This run uses the ASAP7 PDK with modified .lib files. The gates' delay, capacitance and power values were changed, so the results differ from those of the original ASAP7. The other PDK files (.lef, .gds, wire RC) are unchanged.

[src/rtl/parking_top.sv]
// ---------------------------------------------------------------------------
// parking_top -- car-park occupancy controller with two pools (general and
// university) and a built-in time-of-day clock.
//
// The pools share TOTAL_CAP spaces. The general-pool capacity G follows the
// hour of day, and the university pool gets the remainder. Each pool is one
// parking_pool instance; the pools are built with a generate loop over
// NUM_POOLS (0 = general, 1 = university).
//
// Ports:
//   car_entered, is_uni_car_entered   entry request and the pool it targets
//   car_exited,  is_uni_car_exited    exit request and the pool it targets
//   clk                               rising-edge clock
//   enable                            gates entry/exit processing
//   enable_cnt                        gates the time-of-day counter
//   reset_cnt                         asynchronous active-high reset
//   h, m, d                           hour (0..23), minute (0..59), day (wraps at 128)
//   parked_cars, uni_parked_cars      pool occupancy
//   vacated_space, uni_vacated_space  free spaces (saturate at 0)
//   is_vacated_space, uni_is_vacated_space   pool has at least one free space
//   no_car_error                      registered pulse: exit from an empty pool
//   capacity_error, uni_capacity_error     occupancy above current capacity
// ---------------------------------------------------------------------------
package parking_pkg;
  localparam int CNT_W     = 10;
  localparam int NUM_POOLS = 2;
  localparam int POOL_GEN  = 0;
  localparam int POOL_UNI  = 1;

  typedef struct packed {
    logic ent;
    logic ext;
  } pool_req_t;

  typedef struct packed {
    logic [CNT_W-1:0] count;
    logic [CNT_W-1:0] vac;
    logic             has_vac;
    logic             over;
    logic             underflow;
  } pool_rsp_t;
endpackage

// ---------------------------------------------------------------------------
// parking_pool -- occupancy counter for a single pool.
//   req.ent / req.ext are already qualified by enable and pool selection.
//   cap is the pool's current capacity.
//   rsp carries the count, saturating free space, availability, over-capacity
//   and an underflow indicator (exit requested while the pool is empty).
// ---------------------------------------------------------------------------
module parking_pool
  import parking_pkg::*;
(
  input  logic             clk,
  input  logic             rst,
  input  logic             enable,
  input  pool_req_t        req,
  input  logic [CNT_W-1:0] cap,
  output pool_rsp_t        rsp
);
  logic [CNT_W-1:0] count;
  logic             room;
  logic             inc;
  logic             dec;

  // Entry and exit are both judged against the pre-edge count, so a
  // simultaneous entry/exit on an empty pool still admits the car.
  always_comb begin
    room = (count < cap);
    inc  = req.ent && room;
    dec  = req.ext && (count != '0);
  end

  always_ff @(posedge clk or posedge rst) begin
    if (rst)
      count <= '0;
    else if (enable)
      count <= count + CNT_W'(inc) - CNT_W'(dec);
  end

  // Capacity can shrink below the count when the hour changes. Cars are
  // never evicted, so free space saturates at zero and 'over' flags it.
  always_comb begin
    rsp           = '0;
    rsp.count     = count;
    rsp.vac       = room ? (cap - count) : '0;
    rsp.has_vac   = room;
    rsp.over      = (count > cap);
    rsp.underflow = req.ext && (count == '0);
  end
endmodule

// ---------------------------------------------------------------------------
// parking_top
// ---------------------------------------------------------------------------
module parking_top
  import parking_pkg::*;
#(
  parameter int TOTAL_CAP = 700,
  parameter int DAY_CAP   = 200,
  parameter int NIGHT_CAP = 500,
  parameter int STEP      = 50
) (
  input  logic        car_entered,
  input  logic        is_uni_car_entered,
  input  logic        car_exited,
  input  logic        is_uni_car_exited,
  input  logic        clk,
  input  logic        enable,
  input  logic        enable_cnt,
  input  logic        reset_cnt,
  output logic [4:0]  h,
  output logic [6:0]  m,
  output logic [6:0]  d,
  output logic [9:0]  uni_parked_cars,
  output logic [9:0]  parked_cars,
  output logic [9:0]  uni_vacated_space,
  output logic [9:0]  vacated_space,
  output logic        uni_is_vacated_space,
  output logic        is_vacated_space,
  output logic        no_car_error,
  output logic        uni_capacity_error,
  output logic        capacity_error
);
  // ---------------- time of day ----------------
  logic [4:0] hour_q;
  logic [6:0] min_q;
  logic [6:0] day_q;

  always_ff @(posedge clk or posedge reset_cnt) begin
    if (reset_cnt) begin
      hour_q <= '0;
      min_q  <= '0;
      day_q  <= '0;
    end else if (enable_cnt) begin
      if (min_q == 7'd59) begin
        min_q <= '0;
        if (hour_q == 5'd23) begin
          hour_q <= '0;
          day_q  <= day_q + 7'd1;  // 7-bit, wraps 127 -> 0
        end else begin
          hour_q <= hour_q + 5'd1;
        end
      end else begin
        min_q <= min_q + 7'd1;
      end
    end
  end

  // ---------------- capacity schedule ----------------
  // General capacity ramps from DAY_CAP by STEP per hour through 13..15,
  // then jumps to NIGHT_CAP at 16:00. University gets the remainder.
  function automatic logic [CNT_W-1:0] gen_cap(input logic [4:0] hr);
    logic [CNT_W-1:0] c;
    if (hr >= 5'd8 && hr <= 5'd12)
      c = CNT_W'(DAY_CAP);
    else if (hr >= 5'd13 && hr <= 5'd15)
      c = CNT_W'(DAY_CAP + STEP * (int'(hr) - 12));
    else
      c = CNT_W'(NIGHT_CAP);
    return c;
  endfunction

  logic [NUM_POOLS-1:0][CNT_W-1:0] cap;

  always_comb begin
    cap           = '0;
    cap[POOL_GEN] = gen_cap(hour_q);
    cap[POOL_UNI] = CNT_W'(TOTAL_CAP) - cap[POOL_GEN];
  end

  // ---------------- pools ----------------
  pool_req_t [NUM_POOLS-1:0] req;
  pool_rsp_t [NUM_POOLS-1:0] rsp;
  logic      [NUM_POOLS-1:0] underflow;

  for (genvar i = 0; i < NUM_POOLS; i++) begin : g_pool
    localparam logic IS_UNI = (i == POOL_UNI);

    always_comb begin
      req[i].ent = enable && car_entered && (is_uni_car_entered == IS_UNI);
      req[i].ext = enable && car_exited  && (is_uni_car_exited  == IS_UNI);
    end

    parking_pool u_pool (
      .clk    (clk),
      .rst    (reset_cnt),
      .enable (enable),
      .req    (req[i]),
      .cap    (cap[i]),
      .rsp    (rsp[i])
    );

    assign underflow[i] = rsp[i].underflow;
  end

  // Rewritten every edge, so it is a one-cycle pulse per failing exit.
  always_ff @(posedge clk or posedge reset_cnt) begin
    if (reset_cnt)
      no_car_error <= 1'b0;
    else
      no_car_error <= |underflow;
  end

  // ---------------- outputs ----------------
  assign h                    = hour_q;
  assign m                    = min_q;
  assign d                    = day_q;
  assign parked_cars          = rsp[POOL_GEN].count;
  assign uni_parked_cars      = rsp[POOL_UNI].count;
  assign vacated_space        = rsp[POOL_GEN].vac;
  assign uni_vacated_space    = rsp[POOL_UNI].vac;
  assign is_vacated_space     = rsp[POOL_GEN].has_vac;
  assign uni_is_vacated_space = rsp[POOL_UNI].has_vac;
  assign capacity_error       = rsp[POOL_GEN].over;
  assign uni_capacity_error   = rsp[POOL_UNI].over;
endmodule

[config.mk]
export PLATFORM = asap7
export DESIGN_NAME = parking_top
export DESIGN_NICKNAME = d
export VERILOG_FILES = /design/src/rtl/parking_top.sv
export SDC_FILE = /design/constraint.sdc
export NUM_CORES = 1
export LEC_CHECK = 0
export BUFFER_PORTS_ARGS = -buffer_cell BUFx2_ASAP7_75t_R
export CAP_MARGIN = 30
export CORE_ASPECT_RATIO = 0.9
export CORE_MARGIN = 0.75
export CORE_UTILIZATION = 25
export CORNER = TC
export DETAILED_ROUTE_END_ITERATION = 6
export SETUP_SLACK_MARGIN = 50.0
export SYNTH_ARGS = -nofsm -noshare
export SYNTH_HDL_FRONTEND = slang
export SYNTH_SLANG_ARGS = --single-unit
export TC_NLDM_LIB_FILES = /design/modified/asap7sc7p5t_AO_RVT_TT_nldm_211120.lib /design/modified/asap7sc7p5t_INVBUF_RVT_TT_nldm_220122.lib /design/modified/asap7sc7p5t_OA_RVT_TT_nldm_211120.lib /design/modified/asap7sc7p5t_SIMPLE_RVT_TT_nldm_211120.lib /design/modified/asap7sc7p5t_SEQ_RVT_TT_nldm_220123.lib
[constraint.sdc]
# times in ps, capacitances in fF
create_clock -name clk -period 649 [get_ports clk]
set_clock_uncertainty 15 [all_clocks]
set_input_delay 129.8 -clock clk [delete_from_list [all_inputs] [get_ports clk]]
set_output_delay 129.8 -clock clk [all_outputs]
set_load 5 [all_outputs]
[asap7_excerpts/config.mk]
# Some lines of asap7/config.mk
# A value set with ?= is a default, which the design's own settings replace.
export DONT_USE_CELLS          = *x1p*_ASAP7* *xp*_ASAP7*
export DONT_USE_CELLS          += SDF* ICG*
export MIN_ROUTING_LAYER       ?= M2
export MIN_CLK_ROUTING_LAYER   ?= M4
export MAX_ROUTING_LAYER       ?= M7
[asap7_excerpts/tech.lef]
# Some lines of asap7/lef/asap7_tech_1x_201209.lef
LAYER M1
  TYPE ROUTING ;
  DIRECTION VERTICAL ;
  PITCH 0.036 ;
  WIDTH 0.018 ;
END M1
LAYER M2
  TYPE ROUTING ;
  DIRECTION HORIZONTAL ;
  WIDTH 0.018 ;
  PITCH 0.045 0.036 ;
END M2
LAYER M3
  TYPE ROUTING ;
  DIRECTION VERTICAL ;
  PITCH 0.036 ;
  WIDTH 0.018 ;
END M3
LAYER M4
  TYPE ROUTING ;
  DIRECTION HORIZONTAL ;
  PITCH 0.048 ;
  WIDTH 0.024 ;
END M4
LAYER M5
  TYPE ROUTING ;
  DIRECTION VERTICAL ;
  PITCH 0.048 ;
  WIDTH 0.024 ;
END M5
LAYER M6
  TYPE ROUTING ;
  DIRECTION HORIZONTAL ;
  PITCH 0.064 ;
  WIDTH 0.032 ;
END M6
LAYER M7
  TYPE ROUTING ;
  DIRECTION VERTICAL ;
  PITCH 0.064 ;
  WIDTH 0.032 ;
  TYPE ROUTING ;
  DIRECTION VERTICAL ;
END M7
# Some lines of asap7/lef/asap7sc7p5t_28_R_1x_220121a.lef
SITE asap7sc7p5t
  CLASS CORE ;
  SIZE 0.054 BY 0.270 ;
END asap7sc7p5t
[asap7_excerpts/setRC.tcl]
# Some lines of asap7/setRC.tcl
# Resistance in kohm and capacitance in fF, per um of wire. Final timing uses extracted values instead.
set_layer_rc -layer M2 -resistance 4.62311E-02 -capacitance 1.84542E-01
set_layer_rc -layer M3 -resistance 3.63251E-02 -capacitance 1.53955E-01
set_layer_rc -layer M4 -resistance 2.03083E-02 -capacitance 1.89434E-01
set_layer_rc -layer M5 -resistance 1.93005E-02 -capacitance 1.71593E-01
set_layer_rc -layer M6 -resistance 1.18619E-02 -capacitance 1.76146E-01
set_layer_rc -layer M7 -resistance 1.25311E-02 -capacitance 1.47030E-01
set_wire_rc -signal -resistance 3.23151E-02 -capacitance 1.73323E-01
set_wire_rc -clock -resistance 5.13971E-02 -capacitance 1.44549E-01
[asap7_excerpts/modified/cells.lib]
/* Modified .lib (not the original ASAP7 values) */
/* An excerpt, not the whole library; the values are the modified ones that the flow read. Cells:
   for some kinds of gate, the type with the most total area after synthesis of run 1. Some cells of
   the worst setup path after synthesis of run 1 are included. Some of that path's arcs have their
   delay table, with only the index points near the path's slews and loads. Where several tables fit
   an arc's edges, the slowest sets its delay; tables that set no delay on this path are left out.
   Further tables are examples, with their first few index points only. Units and nominal
   conditions, the same in each file, are given once. Everything else is left out. */
/* /design/modified/asap7sc7p5t_AO_RVT_TT_nldm_211120.lib (modified) */
library (asap7sc7p5t_AO_RVT_TT_nldm_211120) {
  delay_model : table_lookup;
  capacitive_load_unit (1,ff);
  leakage_power_unit : "1pW";
  time_unit : "1ps";
  voltage_unit : "1V";
  input_threshold_pct_fall : 50;
  input_threshold_pct_rise : 50;
  nom_voltage : 0.7;
  output_threshold_pct_fall : 50;
  output_threshold_pct_rise : 50;
  slew_lower_threshold_pct_fall : 10;
  slew_lower_threshold_pct_rise : 10;
  slew_upper_threshold_pct_fall : 90;
  slew_upper_threshold_pct_rise : 90;
  lu_table_template (delay_template_7x7_x1) {
    variable_1 : input_net_transition;
    variable_2 : total_output_net_capacitance;
  }
  cell (AO21x1_ASAP7_75t_R) {
    area : 0.08748;
    leakage_power () {
      value : 116.48;
    }
    pin (Y) {
      direction : output;
      function : "(A1 * A2) + (B)";
    }
    pin (A1) {
      direction : input;
      capacitance : 0.745074;
    }
    pin (A2) {
      direction : input;
      capacitance : 0.763827;
    }
    pin (B) {
      direction : input;
      capacitance : 0.764788;
    }
  }
  cell (AOI21x1_ASAP7_75t_R) {
    area : 0.11664;
    pin (Y) {
      direction : output;
      function : "(!A1 * !B) + (!A2 * !B)";
      timing () {
        related_pin : "B";
        timing_sense : negative_unate;
        timing_type : combinational;
        when : "(A1 * !A2)";
        cell_rise (delay_template_7x7_x1) {
          index_1 ("20, 40, 80");
          index_2 ("5.76, 11.52");
          values ( \
            "39.6956, 65.2219", \
            "47.3163, 72.6732", \
            "61.7269, 88.3818" \
          );
        }
      }
    }
    pin (A1) {
      direction : input;
      capacitance : 1.49078;
    }
    pin (A2) {
      direction : input;
      capacitance : 1.29081;
    }
    pin (B) {
      direction : input;
      capacitance : 1.52006;
    }
  }
}
/* /design/modified/asap7sc7p5t_INVBUF_RVT_TT_nldm_220122.lib (modified) */
library (asap7sc7p5t_INVBUF_RVT_TT_nldm_211120) {
  lu_table_template (delay_template_7x7_x1) {
    variable_1 : input_net_transition;
    variable_2 : total_output_net_capacitance;
  }
  cell (BUFx2_ASAP7_75t_R) {
    area : 0.0729;
    leakage_power () {
      value : 185.539;
    }
    pin (Y) {
      direction : output;
      function : "A";
    }
    pin (A) {
      direction : input;
      capacitance : 0.764019;
    }
  }
  cell (BUFx3_ASAP7_75t_R) {
    area : 0.08748;
    pin (Y) {
      direction : output;
      function : "A";
      timing () {
        related_pin : "A";
        timing_sense : positive_unate;
        timing_type : combinational;
        cell_rise (delay_template_7x7_x1) {
          index_1 ("5, 10, 20, 40");
          index_2 ("5.76, 11.52, 23.04");
          values ( \
            "17.1322, 23.2754, 35.2659", \
            "18.503, 24.6531, 36.6351", \
            "21.0296, 27.1137, 39.1001", \
            "25.217, 31.3778, 43.3514" \
          );
        }
      }
    }
    pin (A) {
      direction : input;
      capacitance : 0.900314;
    }
  }
  cell (INVx1_ASAP7_75t_R) {
    area : 0.04374;
    leakage_power () {
      value : 73.6687;
    }
    pin (Y) {
      direction : output;
      function : "!A";
      timing () {
        related_pin : "A";
        timing_sense : negative_unate;
        timing_type : combinational;
        cell_rise (delay_template_7x7_x1) {
          index_1 ("10, 20, 40, 80, 160");
          index_2 ("0.72, 1.44, 2.88, 5.76");
          values ( \
            "6.35053, 8.47961, 12.6384, 20.9787", \
            "8.46304, 11.1461, 15.4502, 23.694", \
            "11.4536, 15.11, 20.6124, 29.1722", \
            "15.3912, 20.53, 28.2807, 39.6533", \
            "20.8526, 27.9624, 38.7345, 54.5827" \
          );
        }
      }
    }
    pin (A) {
      direction : input;
      capacitance : 0.812106;
    }
  }
}
/* /design/modified/asap7sc7p5t_OA_RVT_TT_nldm_211120.lib (modified) */
library (asap7sc7p5t_OA_RVT_TT_nldm_211120) {
  lu_table_template (delay_template_7x7_x1) {
    variable_1 : input_net_transition;
    variable_2 : total_output_net_capacitance;
  }
  cell (OA21x2_ASAP7_75t_R) {
    area : 0.10206;
    leakage_power () {
      value : 128.032;
    }
    pin (Y) {
      direction : output;
      function : "(A1 * B) + (A2 * B)";
    }
    pin (A1) {
      direction : input;
      capacitance : 0.660074;
    }
    pin (A2) {
      direction : input;
      capacitance : 0.69602;
    }
    pin (B) {
      direction : input;
      capacitance : 0.681458;
    }
  }
  cell (OAI21x1_ASAP7_75t_R) {
    area : 0.11664;
    pin (Y) {
      direction : output;
      function : "(!A1 * !A2) + (!B)";
      timing () {
        related_pin : "A1";
        timing_sense : negative_unate;
        timing_type : combinational;
        cell_rise (delay_template_7x7_x1) {
          index_1 ("5, 10, 20, 40");
          index_2 ("1.44, 2.88");
          values ( \
            "9.49061, 13.5628", \
            "10.6034, 14.7013", \
            "12.9766, 17.0887", \
            "16.9124, 21.8102" \
          );
        }
      }
    }
    pin (A1) {
      direction : input;
      capacitance : 1.32376;
    }
    pin (A2) {
      direction : input;
      capacitance : 1.13347;
    }
    pin (B) {
      direction : input;
      capacitance : 1.48832;
    }
  }
}
/* /design/modified/asap7sc7p5t_SIMPLE_RVT_TT_nldm_211120.lib (modified) */
library (asap7sc7p5t_SIMPLE_RVT_TT_nldm_211120) {
  lu_table_template (delay_template_7x7_x1) {
    variable_1 : input_net_transition;
    variable_2 : total_output_net_capacitance;
  }
  power_lut_template (power_template_7x7_x1) {
    variable_1 : input_transition_time;
    variable_2 : total_output_net_capacitance;
  }
  cell (AND2x2_ASAP7_75t_R) {
    area : 0.08748;
    leakage_power () {
      value : 220.185;
    }
    pin (Y) {
      direction : output;
      function : "(A * B)";
      internal_power () {
        related_pin : "B";
        rise_power (power_template_7x7_x1) {
          index_1 ("5, 10, 20");
          index_2 ("1.44, 2.88");
          values ( \
            "0.176848, 0.184854", \
            "0.173432, 0.181351", \
            "0.167279, 0.171875" \
          );
        }
      }
    }
    pin (A) {
      direction : input;
      capacitance : 0.483326;
    }
    pin (B) {
      direction : input;
      capacitance : 0.526322;
    }
  }
  cell (AND3x1_ASAP7_75t_R) {
    area : 0.08748;
    pin (Y) {
      direction : output;
      function : "(A * B * C)";
      timing () {
        related_pin : "A";
        timing_sense : positive_unate;
        timing_type : combinational;
        cell_rise (delay_template_7x7_x1) {
          index_1 ("40, 80, 160, 320");
          index_2 ("2.88, 5.76, 11.52");
          values ( \
            "27.6766, 35.6079, 50.9181", \
            "32.1323, 40.2214, 55.734", \
            "38.5122, 46.5598, 62.0629", \
            "47.5424, 55.6382, 71.1051" \
          );
        }
      }
    }
    pin (A) {
      direction : input;
      capacitance : 0.589755;
    }
    pin (B) {
      direction : input;
      capacitance : 0.553015;
    }
    pin (C) {
      direction : input;
      capacitance : 0.55229;
    }
  }
  cell (FAx1_ASAP7_75t_R) {
    area : 0.20412;
    leakage_power () {
      value : 220.677;
    }
    pin (CON) {
      direction : output;
      function : "(!A * !B) + (!A * !CI) + (!B * !CI)";
      timing () {
        related_pin : "CI";
        timing_sense : negative_unate;
        timing_type : combinational;
        when : "(A * !B)";
        cell_fall (delay_template_7x7_x1) {
          index_1 ("20, 40");
          index_2 ("0.72, 1.44");
          values ( \
            "21.5292, 26.447", \
            "27.8634, 33.8339" \
          );
        }
      }
    }
    pin (SN) {
      direction : output;
      function : "(A * B * !CI) + (A * !B * CI) + (!A * B * CI) + (!A * !B * !CI)";
    }
    pin (A) {
      direction : input;
      capacitance : 1.97312;
    }
    pin (B) {
      direction : input;
      capacitance : 2.15645;
    }
    pin (CI) {
      direction : input;
      capacitance : 1.61402;
    }
  }
  cell (NAND2x1_ASAP7_75t_R) {
    area : 0.08748;
    leakage_power () {
      value : 122.256;
    }
    pin (Y) {
      direction : output;
      function : "(!A) + (!B)";
      timing () {
        related_pin : "A";
        timing_sense : negative_unate;
        timing_type : combinational;
        cell_rise (delay_template_7x7_x1) {
          index_1 ("5, 10, 20");
          index_2 ("0.72, 1.44, 2.88");
          values ( \
            "8.19791, 10.5396, 15.107", \
            "9.55307, 11.9717, 16.5238", \
            "12.4431, 14.8161, 19.4246" \
          );
        }
      }
    }
    pin (A) {
      direction : input;
      capacitance : 1.36645;
    }
    pin (B) {
      direction : input;
      capacitance : 1.36666;
    }
  }
  cell (NOR2x1_ASAP7_75t_R) {
    area : 0.08748;
    leakage_power () {
      value : 61.5471;
    }
    pin (Y) {
      direction : output;
      function : "(!A * !B)";
      timing () {
        related_pin : "A";
        timing_sense : negative_unate;
        timing_type : combinational;
        cell_rise (delay_template_7x7_x1) {
          index_1 ("5, 10, 20");
          index_2 ("0.72, 1.44, 2.88");
          values ( \
            "5.88756, 7.66735, 11.1736", \
            "6.84139, 8.63524, 12.1597", \
            "8.3558, 10.3519, 13.8953" \
          );
        }
      }
    }
    pin (A) {
      direction : input;
      capacitance : 1.02139;
    }
    pin (B) {
      direction : input;
      capacitance : 1.03752;
    }
  }
  cell (OR2x2_ASAP7_75t_R) {
    area : 0.08748;
    pin (Y) {
      direction : output;
      function : "(A) + (B)";
      timing () {
        related_pin : "A";
        timing_sense : positive_unate;
        timing_type : combinational;
        cell_fall (delay_template_7x7_x1) {
          index_1 ("10, 20");
          index_2 ("1.44, 2.88");
          values ( \
            "16.2799, 18.5394", \
            "17.9978, 20.2587" \
          );
        }
      }
    }
    pin (A) {
      direction : input;
      capacitance : 0.57259;
    }
    pin (B) {
      direction : input;
      capacitance : 0.588463;
    }
  }
  cell (OR3x1_ASAP7_75t_R) {
    area : 0.08748;
    leakage_power () {
      value : 122.495;
    }
    pin (Y) {
      direction : output;
      function : "(A) + (B) + (C)";
    }
    pin (A) {
      direction : input;
      capacitance : 0.668405;
    }
    pin (B) {
      direction : input;
      capacitance : 0.62496;
    }
    pin (C) {
      direction : input;
      capacitance : 0.625283;
    }
  }
  cell (TIEHIx1_ASAP7_75t_R) {
    area : 0.04374;
    leakage_power () {
      value : 0.938211;
    }
    pin (H) {
      direction : output;
      function : "1";
    }
  }
  cell (XNOR2x2_ASAP7_75t_R) {
    area : 0.16038;
    leakage_power () {
      value : 338.248;
    }
    pin (Y) {
      direction : output;
      function : "(A * B) + (!A * !B)";
      timing () {
        related_pin : "A";
        timing_sense : positive_unate;
        timing_type : combinational;
        when : "B";
        cell_rise (delay_template_7x7_x1) {
          index_1 ("5, 10, 20");
          index_2 ("1.44, 2.88");
          values ( \
            "16.3112, 19.0639", \
            "17.1712, 19.9236", \
            "18.8458, 21.589" \
          );
        }
      }
      internal_power () {
        related_pin : "B";
        when : "!A";
        rise_power (power_template_7x7_x1) {
          index_1 ("5, 10");
          index_2 ("1.44, 2.88, 5.76");
          values ( \
            "0.714949, 0.726392, 0.737637", \
            "0.709169, 0.720138, 0.730971" \
          );
        }
      }
    }
    pin (A) {
      direction : input;
      capacitance : 1.03101;
    }
    pin (B) {
      direction : input;
      capacitance : 0.996769;
    }
  }
}
/* /design/modified/asap7sc7p5t_SEQ_RVT_TT_nldm_220123.lib (modified) */
library (asap7sc7p5t_SEQ_RVT_TT_nldm_220123) {
  lu_table_template (delay_template_7x7) {
    variable_1 : input_net_transition;
    variable_2 : total_output_net_capacitance;
  }
  power_lut_template (passive_power_template_7x1) {
    variable_1 : input_transition_time;
  }
  cell (DFFASRHQNx1_ASAP7_75t_R) {
    area : 0.37908;
    leakage_power () {
      value : 204.874;
    }
    pin (QN) {
      direction : output;
      function : "IQN";
      timing () {
        related_pin : "CLK";
        timing_sense : non_unate;
        timing_type : rising_edge;
        cell_fall (delay_template_7x7) {
          index_1 ("5, 10");
          index_2 ("1.44, 2.88, 5.76");
          values ( \
            "40.1118, 46.3791, 55.6453", \
            "41.302, 47.5723, 56.8384" \
          );
        }
      }
    }
    pin (CLK) {
      direction : input;
      capacitance : 0.486044;
      internal_power () {
        when : "(!D * !RESETN * !SETN * !QN)";
        rise_power (passive_power_template_7x1) {
          index_1 ("5, 10");
          values ( \
            "0.323087, 0.319571" \
          );
        }
      }
    }
    pin (D) {
      direction : input;
      capacitance : 0.589763;
    }
    pin (RESETN) {
      direction : input;
      capacitance : 0.776779;
    }
    pin (SETN) {
      direction : input;
      capacitance : 1.13342;
    }
    ff (IQN,IQNN) {
      clear : "!SETN";
      clocked_on : "CLK";
      next_state : "!D";
      preset : "!RESETN";
    }
  }
}
(results with the modified .lib)
== Use of the excerpt's cells after synthesis of run 1 ==
Cells by type
  DFFASRHQNx1: count 40, total area 15.163 sq um
  XNOR2x2: count 40, total area 6.415 sq um
  AND2x2: count 30, total area 2.624 sq um
  AND3x1: count 29, total area 2.537 sq um
  INVx1: count 58, total area 2.537 sq um
  OA21x2: count 23, total area 2.347 sq um
  OR3x1: count 23, total area 2.012 sq um
  AO21x1: count 19, total area 1.662 sq um
  FAx1: count 8, total area 1.633 sq um
  NAND2x1: count 18, total area 1.575 sq um
  BUFx2: count 21, total area 1.531 sq um
  NOR2x1: count 16, total area 1.400 sq um
  OR2x2: count 16, total area 1.400 sq um
  OAI21x1: count 11, total area 1.283 sq um
  AOI21x1: count 9, total area 1.050 sq um
  BUFx3: count 5, total area 0.437 sq um
  TIEHIx1: count 1, total area 0.044 sq um
  types not in the excerpt (25): count 91, total area 12.626 sq um
  total: count 458, total area 58.276 sq um

== Cell delays on the worst setup path before layout of run 1 ==
Ideal clock, no wire load.
Launch
  path kind: flip-flop to output port
  clock arrival at the launching flip-flop: 0.0 ps
Arc by arc
  DFFASRHQNx1: pins CLK -> QN, edge in and out rise -> fall, input transition 0.0 ps, fanout 2, load capacitance 1.58 fF, cell delay 39.5 ps
  INVx1: pins A -> Y, edge in and out fall -> rise, input transition 19.8 ps, fanout 2, load capacitance 1.37 fF, cell delay 10.8 ps
  BUFx3: pins A -> Y, edge in and out rise -> rise, input transition 12.6 ps, fanout 10, load capacitance 8.30 fF, cell delay 21.9 ps
  BUFx2: pins A -> Y, edge in and out rise -> rise, input transition 22.1 ps, fanout 10, load capacitance 10.19 fF, cell delay 32.0 ps
  AND3x1: pins B -> Y, edge in and out rise -> rise, input transition 37.5 ps, fanout 3, load capacitance 4.22 fF, cell delay 30.6 ps
  FAx1: pins CI -> CON, edge in and out rise -> fall, input transition 28.4 ps, fanout 2, load capacitance 1.35 fF, cell delay 28.9 ps
  INVx1: pins A -> Y, edge in and out fall -> rise, input transition 47.1 ps, fanout 3, load capacitance 2.99 fF, cell delay 22.3 ps
  AO21x1: pins A2 -> Y, edge in and out rise -> rise, input transition 26.8 ps, fanout 1, load capacitance 1.29 fF, cell delay 28.7 ps
  AOI21x1: pins A2 -> Y, edge in and out rise -> fall, input transition 18.6 ps, fanout 1, load capacitance 0.57 fF, cell delay 11.6 ps
  OR2x2: pins A -> Y, edge in and out fall -> fall, input transition 15.4 ps, fanout 2, load capacitance 2.34 fF, cell delay 18.6 ps
  OAI21x1: pins A1 -> Y, edge in and out fall -> rise, input transition 9.4 ps, fanout 2, load capacitance 2.31 fF, cell delay 12.9 ps
  INVx2: pins A -> Y, edge in and out rise -> fall, input transition 19.9 ps, fanout 2, load capacitance 2.92 fF, cell delay 9.5 ps
  OAI21x1: pins A1 -> Y, edge in and out fall -> rise, input transition 10.3 ps, fanout 3, load capacitance 2.60 fF, cell delay 14.0 ps
  INVx2: pins A -> Y, edge in and out rise -> fall, input transition 21.5 ps, fanout 6, load capacitance 9.56 fF, cell delay 18.1 ps
  AOI21x1: pins B -> Y, edge in and out fall -> rise, input transition 25.5 ps, fanout 10, load capacitance 9.89 fF, cell delay 60.0 ps
  AND3x1: pins A -> Y, edge in and out rise -> rise, input transition 103.7 ps, fanout 1, load capacitance 5.00 fF, cell delay 40.0 ps
End of the path
  arrival time: 399.5 ps
  data required time: 504.2 ps
  setup slack: 104.7 ps

(results with the modified .lib)
==> results by group, run 1 <==
Run status
  – Outcome: finished clean

Layout
  – Final nets: 573
  – Finished Core Util: 29.5%
  – Ant. Diodes: 0
  – Layout cell share with drive strength beyond 1: 43.2%
  – Area Overhead vs Synth: 16.2%
  – Fill cells: 1135

Place
  – GP Congestion: 0.546
  – Dpl hpwl: 1090 um
  – Port Buffer Count: 69

Timing
  – Hold Violations, Final: 0
  – Setup TNS: 0 ps
  – Slew Limit Fails: 0
  – RSZ-0062 raised after global routing: false
  – Final worst-path cycle share: 89.1%
  – Fmax: 1730 MHz
  – Worst Max-Slew Pin Slew: 118 ps
  – Slew margin rel.: 63.1%
  – Setup-failing EPs final: 0
  – Post-route minimum period: 578 ps

Setup path
  – R2R Setup Slk: 140 ps
  – Crit-path max FO: 19
  – R2r endpoint: g_pool[1].u_pool.count[8]
  – Worst EP required: 504 ps
  – R2r startpoint: h[0]
  – CP endpoint kind: output port
  – Startpoint Class: flop
  – Worst path arrival time: 434 ps
  – Crit path kind: reg -> out
  – Worst R2R Path Depth: 15

Yosys
  – Cell with the most instances after synthesis: INVx1
  – Flops & latches, synth: 40
  – Ys flop type: DFFASRHQNx1
  – Area contributors post-synth: DFFASRHQNx1, XNOR2x2, AND2x2, AND3x1, INVx1
  – Syn_area_per_cell: 0.127 um2
  – Ys Warns: 1
  – Mapped Cells: 458
  – Synthesized area: 58.3 um2
  – Number of distinct library cells after synthesis: 42
  – Synth top area share: 26.0%
  – Top cells by count, synth: INVx1, DFFASRHQNx1, XNOR2x2, AND2x2, AND3x1
  – Area leader, netlist: DFFASRHQNx1
  – Register area share after synthesis: 26.0%
  – Post-synth ARST share: 100%

Clocking
  – H-tree levels: 2
  – CTS tree: built
  – Clock tree root buffer cell: BUFx4
  – TritonCTS buffer count: 5
  – Quantity of hold-fixing buffers added after cts: 0
  – Worst-skew pair later-pin latency: 49 ps
  – Clk pin slew, worst setup/hold paths: 23 ps
  – TritonCTS Sinks: 40
  – CTS max path bufs: 2

Route
  – DRT iter0 DRCs: 126
  – Drt total wl: 1380 um
  – Remaining antenna violation count: 0
  – Drt wl/cell: 2.07 um
  – Via Count: 4455
  – 1st-pass router iterations: 4
  – Final routed DRC violation total: 0
  – Via/cell ratio: 6.71

Global routing
  – Busiest grt layer: M2
  – Gr usage total: 5.93%
  – M4 Track Usage GR: 2.60%
  – Vias in the first global route: 3961
  – GR Util M2: 14.3%
  – Gr ovfl total: 0
  – M3 usage: 10.9%
  – First-pass GRT wire length: 2110 um
  – Largest net degree at the start of global routing: 41

Die
  – Die width: 17.6 um
  – Core ar.: 230 um2
  – Initial cell density of the core: 25.4%
  – Die height: 16.0 um
  – Ports: 72
  – Rows: 53
  – Die area: 281 um2

Hold path
  – Hold path endpoint: d[5]
  – Hold Path Depth: 2
  – Hold Startpoint: d[4]
  – Worst hold path type: reg -> reg

Power and ir drop
  – Max VDD drop: 2.44 mV
  – Leakage: 58.2 nW
  – Power density over cell area: 10600 nW/um2

Run
  – Max Cap Viol: 0
-- power by group --
group | leakage (nW) | internal [W] | switching (W)
combinational | 51.5 | 0.000249 | 0.000214
sequential | 5.18 | 0.000129 | 0.0000746
clock | 1.53 | 0.0000238 | 0.0000287
-- metal layers --
metal,wire (um),share of wire (%),vias to the layer above
M3,632,46,238
M4,141,10,42
M6,0,0,0
M2,571,41,2488
M5,30,2.2,0
M1,-,-,1687
M7,0,0,-
-- worst max path at each step --
stage	start	endpoint	slack, ps	depth (start not counted)
finish	h[3]	uni_vacated_space[8]	71	11
global route	h[0]	uni_vacated_space[7]	56	13
CTS	h[3]	uni_vacated_space[7]	55	12
detailed placement	h[2]	uni_vacated_space[7]	87	13
global placement	h[2]	uni_vacated_space[7]	93	13
floorplan	h[3]	vacated_space[5]	105	15
-- cell type report --
class                      count  area [um2]  share of cell area [%]
multi-input combinational    326        38.0                    56.0
sequential                    40        15.2                    22.4
timing repair buffer          80        5.98                    8.82
tap                          106        3.09                    4.56
inverter                      62        2.80                    4.13
tie                           42        1.84                    2.71
clock buffer                   7       0.831                    1.23
clock inverter                 1      0.0729                   0.108
-- cells by family (layout without fill, tap and decap cells) --
logic type / count (synthesis) / after routing / synth area share, %
AO/OA/AOI/OAI: 97 / 97 / 21.1
AND/OR/NAND/NOR: 170 / 170 / 27.4
other: 2 / 42 / 0.150
buffers and inverters: 90 / 150 / 8.68
adder cells (fa/ha/maj): 12 / 12 / 3.70
XOR/XNOR: 47 / 47 / 13.0
flip-flops: 40 / 40 / 26.0
-- stage by stage --
stage	power [W]	cell area [um2]	instances	worst slack [ps]	hold slack, ps
final	0.000720	67.7	664	70.6	37.0
after global placement	0.000668	66.3	650	93.2	37.5
after global routing	0.000747	67.7	664	56.1	38.4
after CTS	0.000723	67.4	660	54.6	37.6
after detailed placement	0.000669	66.3	650	86.5	37.3
after floorplan	0.000608	60.0	498	105	35.7
-- placed cells by master, fill, tap and decap left out, drive strengths merged, types with 16 or more instances in the layout --
cell type	n
OA21	23
NAND2	20
INV	63
NOR2	16
AND2	30
TIEHI	40
OR3	24
OR2	16
AND3	29
XNOR2	42
AO21	20
DFFASRHQN	40
BUF	87
-- state kept, by name (all words and copies together), names as in the netlist --
| name | flops |
|---|---|
| h | 5 |
| m | 7 |
| d | 7 |
| no_car_error | 1 |
| g_pool.u_pool.count | 20 |
-- what timing repair did --
item                       in CTS  in global routing
setup buffers                   2                  4
pin swaps                       1                  1
setup endpoints to repair       5                  5
gates resized for setup         0                  0
-- worst max-delay path, stage by stage (launching register included) --
cell,delay (ps)
DFFASRHQNx1,56
INVx1,14
BUFx3,28
OA211x2,43
MAJx2,38
MAJx2,43
AO211x2,38
AO21x2,42
NAND2x2,28
INVx4,13
AND2x2,16
BUFx2,20
(Power assumes the default switching activity.)
==> run 2: changes to the inputs <==
- BUFFER_PORTS_ARGS: -buffer_cell BUFx2_ASAP7_75t_R -> -buffer_cell BUFx4_ASAP7_75t_R
(results with the modified .lib)
==> results by group, run 2 (same netlist as run 1, synthesis figures left out) <==
Layout
  – Area Overhead vs Synth: 19.9%
  – Commonest non-fill, non-tap cell in the layout: BUFx4
  – Layout cell share with drive strength beyond 1: 43.5% (+0.30 points)
  – Finished Core Util: 30.5% (+0.94 points)
  – Final nets: 576 (+0.52%)
  – Reg with most FFs: g_pool.u_pool.count
  – Commonest non-fill, non-tap cells in the layout: BUFx4, INVx1, XNOR2x2, DFFASRHQNx1, TIEHIx1
  – Fill cells: 1129 (-0.53%)
  – Max FFs per register: 20 (unchanged)
  – Ant. Diodes: 0 (unchanged)

Global routing
  – Gr ovfl total: 0 (unchanged)
  – Gr usage total: 5.97% (+0.039 points)
  – Vias in the first global route: 3975 (+0.35%)
  – First-pass GRT wire length: 2140 um (+1.3%)
  – Largest net degree at the start of global routing: 41 (unchanged)

Clocking
  – H-tree levels: 2 (unchanged)
  – Clock tree root buffer cell: BUFx4
  – Post-CTS Resized: 0 (unchanged)
  – TritonCTS Sinks: 40 (unchanged)
  – CTS max path bufs: 2 (unchanged)
  – TritonCTS buffer count: 5 (unchanged)
  – Worst-skew pair later-pin latency: 46 ps (-2 ps)
  – CTS tree: built
  – Clk pin slew, worst setup/hold paths: 19 ps (-3 ps)
  – Quantity of hold-fixing buffers added after cts: 0 (unchanged)

Route
  – Via/cell ratio: 6.63 (-1.2%)
  – Drt total wl: 1380 um (about the same)
  – Remaining antenna violation count: 0 (unchanged)
  – M4 wire len: 131 um (-7.1%)
  – DRT M2 WL: 589 um (+3.2%)
  – 1st-pass router iterations: 4 (unchanged)
  – Drt wl/cell: 2.06 um (-0.38%)
  – Via Count: 4422 (-0.74%)
  – DRT iter0 DRCs: 123 (-2.4%)
  – M3 routed WL: 627 um (-0.79%)
  – Final routed DRC violation total: 0 (unchanged)

Die
  – Rows: 53 (unchanged)
  – Initial cell density of the core: 25.4% (unchanged)
  – Core ar.: 230 um2 (unchanged)
  – Die height: 16.0 um (unchanged)
  – Ports: 72 (unchanged)
  – Die width: 17.6 um (unchanged)
  – Die area: 281 um2 (unchanged)

Timing
  – Setup ws final: 67.1 ps (-3.46 ps)
  – Post-route minimum period: 582 ps (+3.46 ps)
  – Slew Limit Fails: 0 (unchanged)
  – Hold Violations, Final: 0 (unchanged)
  – Fmax: 1720 MHz (-0.60%)
  – Slew margin rel.: 62.4% (-0.75 points)
  – Setup TNS: 0 ps (unchanged)
  – RSZ-0062 raised after global routing: false
  – Final worst-path cycle share: 89.7% (+0.53 points)
  – Worst Max-Slew Pin Slew: 120 ps (+2.39 ps)
  – Setup-failing EPs final: 0 (unchanged)

Power and ir drop
  – Power density over cell area: 10500 nW/um2 (-1.5%)
  – Internal power: 0.000416 W (+3.4%)
  – Switching share of power: 43.1% (-0.98 points)
  – Leakage: 65.2 nW (+12%)
  – Max VDD drop: 2.94 mV (+20%)
  – Sw Pwr: 0.000316 W (-0.66%)
  – Clock power share: 6.4% (-0.9 points)
  – Flop pwr share: 27.3% (-1.0 points)
  – Comb power frac: 66.4% (+2.0 points)
  – Power, Total: 0.000732 W (+1.6%)

Setup path
  – Worst path arrival time: 437 ps (+3 ps)
  – Worst EP required: 504 ps (about the same)
  – Crit path kind: reg -> out
  – Startpoint Class: flop
  – Crit-path max FO: 19 (unchanged)
  – CP endpoint kind: output port

Run
  – Max Cap Viol: 0 (unchanged)

Place
  – Dpl hpwl: 1080 um (about the same)
  – Port Buffer Count: 69 (unchanged)
  – DP Worst Slack: 84.7 ps (-1.82 ps)
  – GP Congestion: 0.550 (+0.75%)

Run status
  – Outcome: finished clean

Hold path
  – Worst hold path type: reg -> reg
[run 2: changes by cell type in the layout (fill, tap and decap cells not counted)]
cell    previous run  this run
BUFx10             1         0
BUFx2             70         2
BUFx3             10        14
BUFx4              5        74
BUFx4f             1         0
BUFx5              0         1
INVx3              1         0
[run 2: area by class of cell]
cell class              count  area [um2]  area share [%]
flip-flops and latches     40        15.2            21.7
well taps                 106        3.09            4.42
multi-input cells         326        38.0            54.3
inverters                  62        2.80            4.01
clock buffers               8       0.773            1.11
tie cells                  42        1.84            2.63
repair buffers             83        8.27            11.8
[run 2: layer usage]
layer / vias to the layer above / part of all wire, % / track usage, %
M3: 225 / 46 / 10.8
M2: 2468 / 43 / 14.8
M5: 0 / 2.0 / 1.26
M7: - / 0 / 0
M6: 0 / 0 / 0
M4: 37 / 9.5 / 2.48
M1: 1692 / - / -
[run 2: timing repair]
item / CTS / global route
setup endpoints to repair: 4 / 6
pin swaps: 1 / 0
hold endpoints to repair: 0 / 0
gates cloned: 0 / 0
setup buffers: 2 / 6
[run 2: worst max-delay path, stage by stage, from the launching register on]
cell	delay, ps
DFFASRHQNx1	61
INVx1	15
BUFx3	28
OA211x2	43
MAJx2	38
MAJx2	43
AO211x2	38
AO21x2	41
NAND2x2	28
INVx4	13
AND2x2	16
BUFx4	23
[run 2: path summary, 6_finish.rpt]
check	slack (ps)	start	cells after the start	end
worst max-delay path	67	h[3]	11	uni_vacated_space[8]
worst min-delay path	38	d[4]	2	d[5]
worst max register to register	142	h[3]	15	g_pool[1].u_pool.count[8]
worst min register to register	38	d[4]	2	d[5]
max in group asynchronous	480	reset_cnt	3	g_pool[0].u_pool.count[2]
min in group asynchronous	110	reset_cnt	3	g_pool[1].u_pool.count[6]
[run 2: power by group through the flow]
stage / sequential, W / clock, W / combinational, W
detailed placement: 0.000203 / 0 / 0.000483
CTS: 0.000200 / 0.0000484 / 0.000486
global placement: 0.000203 / 0 / 0.000482
finish: 0.000199 / 0.0000466 / 0.000485
global route: 0.000203 / 0.0000503 / 0.000504
floorplan: 0.000168 / 0 / 0.000440
[run 2: per-stage QoR]
stage	hold slack (ps)	instances	cell area, um2
6_report	37.7	667	69.9
4_1_cts	37.9	661	69.4
3_5_place_dp	38.1	651	68.4
2_1_floorplan	35.7	498	60.0
5_1_grt	40.1	667	69.9
3_3_place_gp	37.5	651	68.4
==> run 3: changes to the inputs <==
- clock period: 649 -> 490 ps (I/O delays scaled with it)
(results with the modified .lib)
==> results by group, run 3 (same netlist as run 1, synthesis figures left out) <==
Setup path
  – Worst path arrival time: 395 ps (-42 ps)
  – CP endpoint kind: output port
  – Worst EP required: 377 ps (-127 ps)
  – Crit-path max FO: 13 (-6)
  – Startpoint Class: flop
  – Crit path kind: reg -> out

Place
  – Dpl hpwl: 1130 um (+4.5%)
  – Placed Cells: 668 (+2.6%)
  – Port Buffer Count: 69 (unchanged)
  – GP Congestion: 0.547 (-0.60%)

Die
  – Die height: 16.0 um (unchanged)
  – Ports: 72 (unchanged)
  – Core ar.: 230 um2 (unchanged)
  – Die area: 281 um2 (unchanged)
  – Die width: 17.6 um (unchanged)
  – Rows: 53 (unchanged)
  – Initial cell density of the core: 25.4% (unchanged)

Timing
  – Hold slack: 36.3 ps (-1.35 ps)
  – Fmax: 1970 MHz
  – Worst Max-Slew Pin Slew: 110 ps (-10.7 ps)
  – Setup-failing EPs final: 12 (+12)
  – Hold Violations, Final: 0 (unchanged)
  – RSZ-0062 raised after global routing: true
  – Slew Limit Fails: 0 (unchanged)
  – Setup TNS: -88.3 ps (-88.3 ps)
  – Setup ws final: -18.1 ps (-85.2 ps)
  – Post-route minimum period: 508 ps
  – Final worst-path cycle share: 104%
  – Slew margin rel.: 65.7% (+3.3 points)

Clocking
  – Clk pin slew, worst setup/hold paths: 23 ps (+4 ps)
  – TritonCTS buffer count: 5 (unchanged)
  – Worst-skew pair later-pin latency: 48 ps (about the same)
  – CTS max path bufs: 2 (unchanged)
  – H-tree levels: 2 (unchanged)
  – TritonCTS Sinks: 40 (unchanged)
  – Clock tree root buffer cell: BUFx4
  – CTS tree: built
  – Quantity of hold-fixing buffers added after cts: 0 (unchanged)

Power and ir drop
  – Comb power frac: 67.6% (+1.2 points)
  – Clock power share: 8.5% (+2.1 points)
  – Switching share of power: 42.6% (-0.51 points)
  – Max VDD drop: 3.26 mV (+11%)
  – Flop pwr share: 23.9% (-3.4 points)
  – Power density over cell area: 13700 nW/um2 (+31%)
  – Leakage: 82.3 nW (+26%)
  – Internal power: 0.000594 W (+43%)
  – Sw Pwr: 0.000441 W (+40%)

Layout
  – Reg with most FFs: g_pool.u_pool.count
  – Max FFs per register: 20 (unchanged)
  – Final nets: 606 (+5.2%)
  – Finished Core Util: 32.9% (+2.4 points)
  – Commonest non-fill, non-tap cell in the layout: INVx1
  – Ant. Diodes: 0 (unchanged)
  – Commonest non-fill, non-tap cells in the layout: INVx1, BUFx4, XNOR2x2, DFFASRHQNx1, TIEHIx1
  – Area Overhead vs Synth: 29.4%
  – Layout cell share with drive strength beyond 1: 47.7% (+4.2 points)
  – Post-route insts no fill: 697 (+4.5%)

Route
  – Via Count: 4614 (+4.3%)
  – Via/cell ratio: 6.62 (-0.15%)
  – Remaining antenna violation count: 0 (unchanged)
  – DRT iter0 DRCs: 112 (-8.9%)
  – Drt wl/cell: 2.08 um (+0.98%)
  – Drt total wl: 1450 um (+5.5%)
  – 1st-pass router iterations: 4 (unchanged)
  – M4 wire len: 127 um (-3.1%)
  – DRT M2 WL: 620 um (+5.3%)
  – Final routed DRC violation total: 0 (unchanged)
  – M3 routed WL: 670 um (+6.9%)

Global routing
  – Gr ovfl total: 0 (unchanged)
  – Gr usage total: 6.28% (+0.30 points)
  – Largest net degree at the start of global routing: 41 (unchanged)
  – First-pass GRT wire length: 2230 um (+4.4%)
  – Vias in the first global route: 4130 (+3.9%)

Run
  – Max Cap Viol: 0 (unchanged)

Run status
  – Failing checks: setup timing
  – Outcome: complete, but fails checks

Hold path
  – Worst hold path type: reg -> reg
[run 3: cell types whose count changed in the layout (fill, tap and decap cells not counted), moves of 3 or more]
cell	delta
BUFx3	+23
NOR2x2	+4
BUFx6f	+26
AND2x2	-11
BUFx4f	+3
BUFx4	-22
NOR2x1	-4
AND2x4	+11
[run 3: path summary, 6_finish.rpt]
| check | from | to | slack [ps] | depth (start not counted) |
|---|---|---|---|---|
| max | h[0] | uni_vacated_space[7] | -18 | 12 |
| min reg2reg | d[4] | d[5] | 36 | 2 |
| min in group asynchronous | reset_cnt | d[4] | 77 | 3 |
| min | d[4] | d[5] | 36 | 2 |
| max reg2reg | h[3] | g_pool[1].u_pool.count[8] | 31 | 16 |
| max in group asynchronous | reset_cnt | g_pool[0].u_pool.count[2] | 355 | 3 |
[run 3: metal layers]
layer | GRT usage [%] | vias up | share of wire [%]
M4 | 1.96 | 44 | 8.7
M6 | 0 | 0 | 0
M1 | - | 1753 | -
M7 | 0 | - | 0
M2 | 15.8 | 2587 | 43
M3 | 11.5 | 230 | 46
M5 | 1.46 | 0 | 2.3
[run 3: worst max-delay path, stage by stage (launching register included)]
cell and delay [ps]:
DFFASRHQNx1 47, BUFx3 28, XNOR2x1 18, OA211x2 26
MAJx2 34, MAJx2 39, FAx1 49, AOI21x1 28
OAI21x1 8, OA211x2 20, XNOR2x2 27, NOR2x2 7
BUFx6f 14
[run 3: power groups by stage]
| stage | Sequential (W) | Combinational [W] | Clock [W] |
|---|---|---|---|
| after floorplan | 0.000222 | 0.000590 | 0 |
| after global placement | 0.000250 | 0.000687 | 0 |
| after detailed placement | 0.000249 | 0.000687 | 0 |
| after CTS | 0.000247 | 0.000698 | 0.0000913 |
| after global routing | 0.000252 | 0.000726 | 0.0000943 |
| final | 0.000247 | 0.000700 | 0.0000885 |
[run 3: layout make-up]
type                    count  area [um2]
flip-flops and latches     40        15.2
fillers                  1113         154
clock inverters             1      0.0729
inverters                  62        2.83
repair buffers            113        12.2
well taps                 106        3.09
multi-input cells         326        39.1
clock buffers               7        1.15
tie cells                  42        1.84
[run 3: timing repair]
item | in CTS | in global routing
pin swaps | 13 | 10
gates resized for setup | 42 | 16
setup buffers | 15 | 6
endpoints found under the setup margin | 24 | 28
[run 3: per-stage QoR]
| step | setup slack [ps] | total power, W | cell area, um2 |
|---|---|---|---|
| global route | -31.9 | 0.00107 | 75.4 |
| finish | -18.1 | 0.00104 | 75.4 |
| CTS | -19.5 | 0.00104 | 74.4 |
| floorplan | 7.01 | 0.000812 | 60.9 |
| global placement | 14.2 | 0.000937 | 70.6 |
| detailed placement | 10.9 | 0.000937 | 70.6 |
